$ cat src/rtl/dup_range_goal.sv
// dup_range_goal
// Walks the signed range base, base+step, ... while the value is < limit and
// emits every value twice on consecutive output beats, e.g. (0,10,2) gives
// 0,0,2,2,4,4,6,6,8,8. Uses the start/ready/valid/done generator handshake.
//
// Ports:
//   _clock  : system clock, all state changes on its rising edge
//   _reset  : asynchronous active-high reset
//   _start  : start request, samples base/limit/step (wins over everything)
//   _ready  : consumer ready, 0 freezes the generator completely
//   base    : signed first value of the range
//   limit   : signed exclusive upper bound
//   step    : signed increment (addition wraps modulo 2^WIDTH)
//   _done   : generator exhausted, held until the next start
//   _valid  : _0 carries an output beat this cycle
//   _0      : signed output value
module dup_range_goal #(
    parameter int WIDTH = 32
) (
    input  logic             _clock,
    input  logic             _reset,
    input  logic             _start,
    input  logic             _ready,
    input  logic [WIDTH-1:0] base,
    input  logic [WIDTH-1:0] limit,
    input  logic [WIDTH-1:0] step,
    output logic             _done,
    output logic             _valid,
    output logic [WIDTH-1:0] _0
);

    typedef enum logic [1:0] {
        IDLE = 2'd0,
        RUN  = 2'd1,
        DONE = 2'd2
    } state_t;

    state_t           state_q, state_d;
    logic [WIDTH-1:0] i_q, i_d;
    logic [WIDTH-1:0] lim_q, lim_d;
    logic [WIDTH-1:0] stp_q, stp_d;
    logic [WIDTH-1:0] out_q, out_d;
    logic             second_q, second_d;   // 1: next beat is the second copy of i
    logic             valid_q, valid_d;
    logic             done_q, done_d;

    // State register: every piece of state lives here so that a low _ready
    // holds all of it at once.
    always_ff @(posedge _clock or posedge _reset) begin
        if (_reset) begin
            state_q  <= IDLE;
            i_q      <= '0;
            lim_q    <= '0;
            stp_q    <= '0;
            out_q    <= '0;
            second_q <= 1'b0;
            valid_q  <= 1'b0;
            done_q   <= 1'b0;
        end else begin
            state_q  <= state_d;
            i_q      <= i_d;
            lim_q    <= lim_d;
            stp_q    <= stp_d;
            out_q    <= out_d;
            second_q <= second_d;
            valid_q  <= valid_d;
            done_q   <= done_d;
        end
    end

    // Next-state logic.
    always_comb begin
        state_d  = state_q;
        i_d      = i_q;
        lim_d    = lim_q;
        stp_d    = stp_q;
        out_d    = out_q;
        second_d = second_q;
        valid_d  = valid_q;
        done_d   = done_q;

        if (_start) begin
            // The first copy of base goes out on the start edge itself, so the
            // pending beat after it is the second copy.
            i_d    = base;
            lim_d  = limit;
            stp_d  = step;
            done_d = 1'b0;
            if ($signed(base) < $signed(limit)) begin
                out_d    = base;
                valid_d  = 1'b1;
                second_d = 1'b1;
                state_d  = RUN;
            end else begin
                valid_d  = 1'b0;
                second_d = 1'b0;
                done_d   = 1'b1;
                state_d  = DONE;
            end
        end else if (_ready) begin
            case (state_q)
                RUN: begin
                    if (second_q) begin
                        // Second copy: advance i only after it has been emitted.
                        out_d    = i_q;
                        valid_d  = 1'b1;
                        i_d      = i_q + stp_q;
                        second_d = 1'b0;
                    end else if ($signed(i_q) < $signed(lim_q)) begin
                        out_d    = i_q;
                        valid_d  = 1'b1;
                        second_d = 1'b1;
                    end else begin
                        // Out of range: _0 keeps the last value emitted.
                        valid_d = 1'b0;
                        done_d  = 1'b1;
                        state_d = DONE;
                    end
                end
                DONE: begin
                    valid_d = 1'b0;
                    done_d  = 1'b1;
                end
                default: begin
                    valid_d = 1'b0;
                    done_d  = 1'b0;
                end
            endcase
        end
    end

    // Outputs come straight from registers.
    always_comb begin
        _0     = out_q;
        _valid = valid_q;
        _done  = done_q;
    end

endmodule

$ cat config.mk
export PLATFORM = ihp-sg13g2
export DESIGN_NAME = dup_range_goal
export DESIGN_NICKNAME = d
export VERILOG_FILES = /design/src/rtl/dup_range_goal.sv
export SDC_FILE = /design/constraint.sdc
export NUM_CORES = 1
export LEC_CHECK = 0
export ABC_AREA = 1
export BUFFER_PORTS_ARGS = -buffer_cell sg13g2_buf_2
export CAP_MARGIN = 10
export CORE_ASPECT_RATIO = 1.5
export CORE_MARGIN = 22
export CORE_UTILIZATION = 40
export CTS_CLUSTER_DIAMETER = 30
export DETAILED_ROUTE_END_ITERATION = 7
export HOLD_SLACK_MARGIN = 0.02
export MAX_ROUTING_LAYER = Metal4
export PLACE_DENSITY = 0.68
export SKIP_LAST_GASP = 1
export SLEW_MARGIN = 20
export SYNTH_ARGS = -nofsm -noshare
export SYNTH_HDL_FRONTEND = slang
export SYNTH_SLANG_ARGS = --single-unit
export TNS_END_PERCENT = 50
$ cat constraint.sdc
create_clock -name _clock -period 4.25 [get_ports _clock]
set_input_delay 0 -clock _clock [delete_from_list [all_inputs] [get_ports _clock]]
set_output_delay 0 -clock _clock [all_outputs]
set_load 0.03 [all_outputs]
==> results of run 1 <==
state kept, by name, indices dropped and copies added (netlist names):
| name | cells |
|---|---|
| second_q | 1 |
| _0 | 32 |
| lim_q | 32 |
| _valid | 1 |
| state_q | 2 |
| i_q | 32 |
| _done | 1 |
| stp_q | 32 |
cells in the final DEF, fill, tap and decap left out, types with 6 or more instances in the layout:
| cell | n |
|---|---|
| nand2_1 | 241 |
| a21oi_1 | 40 |
| nand2b_1 | 12 |
| inv_2 | 6 |
| buf_1 | 72 |
| mux2_1 | 36 |
| nor2_1 | 35 |
| dlygate4sd3_1 | 103 |
| buf_8 | 33 |
| nand3_1 | 40 |
| buf_2 | 134 |
| dfrbpq_1 | 133 |
| a22oi_1 | 55 |
| nor3_1 | 7 |
| nor2b_1 | 32 |
| nand3b_1 | 25 |
| o21ai_1 | 128 |
| inv_4 | 7 |
| nand4_1 | 6 |
| nand2_2 | 38 |
| a221oi_1 | 6 |
| buf_16 | 16 |
| inv_1 | 193 |
report_power, final:
group          switching [mW]  total (mW)  internal, mW
registers               0.153        2.31          2.15
clock network           0.465        1.58          1.12
logic                   0.935        1.57         0.636
total                    1.55        5.46          3.91
stage by stage:
step,utilization,area [um2]
finish,0.537,19300
CTS,0.537,19300
global route,0.537,19300
global placement,0.448,16100
detailed placement,0.448,16100
floorplan,-,14600
final timing paths:
| path | startpoint | end | slack (ns) |
|---|---|---|---|
| min in group asynchronous | _reset | lim_q[17] | 0.38 |
| max in group asynchronous | _reset | lim_q[4] | 2.72 |
| min reg2reg | _done | _done | 0.29 |
| max | i_q[1] | i_q[28] | 0.90 |
| min | step[29] | stp_q[29] | 0.17 |
| max reg2reg | i_q[1] | i_q[28] | 0.90 |
worst max-delay path: cells and delay by family, from the launching register on:
kind,cells,cell delay (ns)
and+or+nand+nor,29,2.40
buffers and inverters,2,0.43
AOI/OAI and AO/OA,3,0.22
DFF,1,0.20
final cells by class:
| type | count | area (um2) |
|---|---|---|
| fill | 2044 | 16600 |
| sequential | 133 | 6520 |
| clock buffer | 49 | 1500 |
| timing repair buffer | 310 | 3430 |
| multi-input combinational | 717 | 6680 |
| clock inverter | 5 | 27.2 |
| inverter | 202 | 1160 |
kinds of logic after synthesis:
group	share of synthesized area
buffers and inverters	0.0978
AND/OR/NAND/NOR	0.254
flip-flops	0.445
AO/OA/AOI/OAI	0.156
multiplexers	0.0447
XOR/XNOR	0.00198
metal layers:
layer   global-route usage  share of wire
Metal4                   0          0.029
Metal5                   -              0
Metal3               0.119           0.40
Metal2               0.223           0.57
==> impl_results.rst, run 1 <==
.. list-table::
   :header-rows: 1

   * - Metric
     - Value
   * - WL Metal2
     - about 19,000 um
   * - Final net count
     - between 1.5k and 2k
   * - Count of pins over their slew limit
     - 0
   * - Well Taps
     - 0
   * - Number of resized instances in the post-cts repair step
     - 0
   * - Least-Margin Pin Slew
     - 0.595 ns
   * - Number of cells on the worst hold path
     - 4
   * - CTS clock-pin slew for the worst setup and hold paths
     - 0.02 ns
   * - Max-fanout violation count
     - 1
   * - Cell count after synthesis
     - around 1.1k
   * - WL/cell
     - about 24 um
   * - IO Pins
     - 134
   * - Worst Skew
     - about 0.0089 ns
   * - Largest area contributor in the netlist
     - dfrbpq_1
   * - DPL Wire Length
     - 26,500 um
   * - Worst Path Class, Setup
     - reg -> reg
   * - Pwr per Cell Area
     - about 280 nW/um2
   * - Number of clock buffers inserted by TritonCTS
     - slightly below 50
   * - Root Buffer Master
     - buf_8
   * - Area growth syn-to-layout
     - 32.1%
   * - H-tree levels
     - 5
   * - Setup ws final
     - 0.900 ns
   * - Achievable clock frequency
     - between 0.2 and 0.3 GHz
   * - Port Buf Inserts
     - 133
   * - Count of state elements after synthesis
     - approximately 130
   * - Tcrit/Tclk final
     - 0.788
   * - Tot Pwr
     - between 5 and 6 mW
   * - Number of cells in the finished layout apart from fillers
     - about 1.4k
   * - Result of the run
     - finished, violations left
   * - Unique masters post-synth
     - 28
   * - Number of buffers added for setup after CTS
     - 0
   * - Length in cells of the worst reg-to-reg path
     - 34
   * - Post-synthesis average cell area
     - approximately 13 um2
   * - Via Count
     - 8,052
   * - Number of hold buffers added after cts
     - 103
   * - Crit-path slowest cell
     - dlygate4sd3_1
   * - Total instance count after detailed placement
     - about 1.3k
   * - Number of buffers on the longest clock path
     - 3
   * - Biggest fanout along the worst timing path
     - 3
   * - Aggregate negative setup slack
     - 0 ns
   * - Die outline width
     - roughly 200 um
   * - Clock latency reported for the late side of the worst-skew pair
     - 0.37 ns
   * - Post-synthesis instance area
     - approximately 15,000 um2
   * - Worst-case headroom to the max-slew limit
     - 0.763
   * - Number of hold-slack violations in the final timing report
     - 0
   * - Violated checks
     - max-fanout violations
   * - Mean number of vias per cell
     - 5.69
   * - Most Frequent Cell on Critical Path
     - nand2_2
   * - Height of the chip
     - 278 um
   * - Ant. Diodes
     - 0
   * - CP Capture Type
     - flop
   * - Number of max-capacitance violations reported
     - 0
   * - Commonest cells in the netlist
     - nand2_1, inv_1, dfrbpq_1, o21ai_1, a22oi_1
   * - Maximum vdd ir drop
     - roughly 4.7 mV
   * - Data required time at the worst endpoint
     - 4.50 ns
   * - Nets in the synthesized netlist
     - around 1.2k
   * - Antenna violations before repair
     - 0
   * - Count of unresolved DRC violations after routing
     - 0
   * - GRT Total Usage
     - 0.114
   * - Largest cells by area after synthesis
     - dfrbpq_1, nand2_1, o21ai_1
   * - Drt first pass iters
     - 4
   * - Final critical delay including setup and external delays
     - ~3.3 ns
   * - Total grt overflow
     - 0
   * - Via count of the first global-routing pass
     - roughly 8.2k
   * - Num rows
     - 61
   * - Library cell with the highest instance count after synthesis
     - nand2_1
   * - Static leakage
     - between 1000 and 1500 nW
   * - Metal4 routed WL
     - 972 um
   * - Critical Path Source Type
     - flop
   * - Data arrival at the endpoint of the critical path
     - 3.60 ns
   * - Total number of clock tree sinks
     - roughly 130
   * - Area enclosed by the die boundary
     - 55,700 um2
   * - Unrepaired setup endpoints after global routing
     - no
   * - Routability cong.
     - 0.647
   * - Number of warnings reported in the yosys synthesis log
     - 1
   * - Post-placement setup slack
     - around 1.2 ns
   * - Seq/Total Area, Yosys
     - 0.445
   * - Starting DRC count in detailed routing
     - roughly 330
   * - Amount of wire on Metal3 after detailed routing
     - 13,600 um
   * - Setup-violating endpoint count in the final report
     - 0
   * - Starting utilization of the core area
     - 0.407
   * - Worst hold-check path type
     - in -> reg
   * - Fin Hold WS
     - roughly 0.17 ns
   * - Most used DFF post-synth
     - dfrbpq_1
   * - Clock tree from TritonCTS
     - done
   * - Final wirelength
     - around 34,000 um
   * - Post-route antenna net violation count
     - 0
   * - Wire length of the first global-routing pass
     - approximately 53,000 um
   * - Delay contributed by the slowest stage of the critical path
     - 0.39 ns
   * - Ratio of cells with drive above 1 in the final layout
     - 0.169
   * - Area fraction of the dominant cell type after synthesis
     - 0.445
   * - Pin count of the biggest net entering global routing
     - 17
   * - Core outline area
     - approximately 36,000 um2
(Power assumes the default switching activity.)
==> run 2: changes to the inputs <==
Clock period 4.25 ns to 3.45 ns, I/O delays scaled along.
==> run 2 against run 1 <==
Against the previous run: register-to-register slack lost 0.61 ns; sequential power grew 23%; combinational power grew 24%; the run still ends with max-fanout violations unresolved; via count grew 0.58%; largest power group unchanged; maximum frequency grew 6.1%.
==> impl_results.rst, run 2 (synthesis results as in run 1) <==
.. list-table::
   :header-rows: 1

   * - Metric
     - Value
   * - Biggest fanout along the worst timing path
     - 4
   * - Commonest cells after routing, fill and taps aside
     - nand2_1, inv_1, buf_2
   * - Area growth syn-to-layout
     - 32.0%
   * - Count of pins over their slew limit
     - 0
   * - Ant. Diodes
     - 0
   * - H-tree levels
     - 5
   * - Worst-case headroom to the max-slew limit
     - 0.873
   * - Well Taps
     - 0
   * - Worst Path Class, Setup
     - reg -> reg
   * - Pwr per Cell Area
     - 350 nW/um2
   * - Port Buf Inserts
     - 133
   * - Power spent charging and discharging nets
     - 1.93 mW
   * - Worst setup path startpoint
     - i_q[3]
   * - Fin Hold WS
     - approximately 0.17 ns
   * - Num rows
     - 61
   * - Pin count of the biggest net entering global routing
     - 17
   * - Final wirelength
     - about 34,000 um
   * - Wire length of the first global-routing pass
     - 52,700 um
   * - Post-placement setup slack
     - 0.335 ns
   * - Setup-violating endpoint count in the final report
     - 0
   * - CTS clock-pin slew for the worst setup and hold paths
     - around 0.02 ns
   * - DPL Wire Length
     - 26,900 um
   * - WL/cell
     - ~24 um
   * - Area enclosed by the die boundary
     - ~56,000 um2
   * - Number of buffers on the longest clock path
     - 3
   * - Number of hold-slack violations in the final timing report
     - 0
   * - Least-Margin Pin Slew
     - 0.318 ns
   * - Length in cells of the worst reg-to-reg path
     - 36
   * - Max-fanout violation count
     - 1
   * - Part of the total power dissipated in the clock network
     - 0.290
   * - Achievable clock frequency
     - about 0.32 GHz
   * - Starting utilization of the core area
     - 0.407
   * - Ratio of cells with drive above 1 in the final layout
     - 0.170
   * - Antenna violations before repair
     - 0
   * - Total grt overflow
     - 0
   * - Destination of the critical timing path
     - i_q[31]
   * - CP Capture Type
     - flop
   * - Part of the total power dissipated in sequential elements
     - 0.421
   * - IO Pins
     - about 130
   * - Static leakage
     - 1180 nW
   * - Final net count
     - around 1.5k
   * - Mean number of vias per cell
     - 5.71
   * - Total number of clock tree sinks
     - ~130
   * - Clock tree from TritonCTS
     - done
   * - Count of unresolved DRC violations after routing
     - 0
   * - GRT Total Usage
     - 0.114
   * - Source of the worst register-to-register timing path
     - i_q[3]
   * - Starting DRC count in detailed routing
     - 400
   * - Crit-path slowest cell
     - dfrbpq_1
   * - Number of clock buffers inserted by TritonCTS
     - 49
   * - Clock latency reported for the late side of the worst-skew pair
     - around 0.37 ns
   * - Worst Skew
     - 0.00771 ns
   * - Comb pwr share
     - 0.289
   * - Result of the run
     - finished, violations left
   * - Most Frequent Cell on Critical Path
     - nand2_2
   * - Critical R2R Capture
     - i_q[31]
   * - Most common cell after layout, fill and taps aside
     - nand2_1
   * - Die outline width
     - roughly 200 um
   * - Tcrit/Tclk final
     - 0.915
   * - Final critical delay including setup and external delays
     - ~3.2 ns
   * - Final core utilization
     - 0.537
   * - Via count of the first global-routing pass
     - 8,095
   * - Root Buffer Master
     - buf_8
   * - Via Count
     - 8,099
   * - Setup ws final
     - just under 0.3 ns
   * - Data required time at the worst endpoint
     - approximately 3.7 ns
   * - Tot Pwr
     - roughly 6.8 mW
   * - Core outline area
     - between 30,000 and 40,000 um2
   * - Maximum vdd ir drop
     - about 3.8 mV
   * - Data arrival at the endpoint of the critical path
     - ~3.4 ns
   * - Delay contributed by the slowest stage of the critical path
     - 0.22 ns
   * - Cell internal pwr
     - approximately 4.8 mW
   * - Post-route antenna net violation count
     - 0
   * - Drt first pass iters
     - 5
   * - Violated checks
     - max-fanout violations
   * - Height of the chip
     - approximately 280 um
   * - Worst hold-check path type
     - in -> reg
   * - Routability cong.
     - roughly 0.65
   * - R2R setup slack
     - between 0.2 and 0.3 ns
   * - Number of max-capacitance violations reported
     - 0
   * - Critical Path Source Type
     - flop
   * - Switching power share of the total
     - 0.286
==> run 2: repair_timing <==
item / 4_1_cts / 5_1_grt
resized for setup: 0 / 3
endpoints found under the setup margin: 0 / 1
endpoints found under the hold margin: 132 / 0
hold buffers: 100 / 0
setup buffers: 0 / 5
==> run 2: area by class of cell <==
class,count,area [um2]
Clock buffer,49,1500
Clock inverter,5,27.2
Fill cell,2056,16700
Inverter,202,1160
Multi-Input combinational cell,717,6690
Sequential cell,133,6520
Timing Repair Buffer,312,3410
==> run 2: worst min-delay path by stage <==
| stage | cells after the start | slack (ns) | startpoint | end |
|---|---|---|---|---|
| floorplan | 2 | 0.1 | step[1] | stp_q[1] |
| global route | 4 | 0.14 | step[22] | stp_q[22] |
| CTS | 4 | 0.14 | step[7] | stp_q[7] |
| global placement | 3 | 0.17 | step[22] | stp_q[22] |
| detailed placement | 3 | 0.17 | step[22] | stp_q[22] |
| finish | 4 | 0.17 | step[22] | stp_q[22] |
==> run 2: stage by stage <==
stage | cell area [um2] | TNS [ns] | instances
floorplan | 14600 | 0 | 1088
global placement | 16100 | 0 | 1259
detailed placement | 16100 | 0 | 1259
CTS | 19300 | 0 | 1413
global route | 19300 | -0.0314 | 1418
finish | 19300 | 0 | 1418
==> run 2: layer usage <==
layer   GRT usage  vias up  wire [um]
Metal5          -        -          0
Metal4    0.00479        0       1400
Metal3      0.116      200      13500
Metal2      0.221     3607      19500
Metal1          -     4292          -
==> run 2: critical path, delay by kind of cell, from the launching register on <==
kind                   cells  cell delay [ns]
AND/OR/NAND/NOR           33             2.65
flip-flops                 1             0.22
AO/OA/AOI/OAI              1             0.08
buffers and inverters      2             0.07
==> run 2: power by group through the flow <==
stage                     Combinational (mW)  Clock [mW]  Sequential [mW]
after floorplan                         1.17           0             3.00
after global placement                  1.83           0             2.85
after detailed placement                1.86           0             2.85
after CTS                               1.94        1.96             2.84
after global routing                    2.16        2.05             2.88
final                                   1.95        1.96             2.84
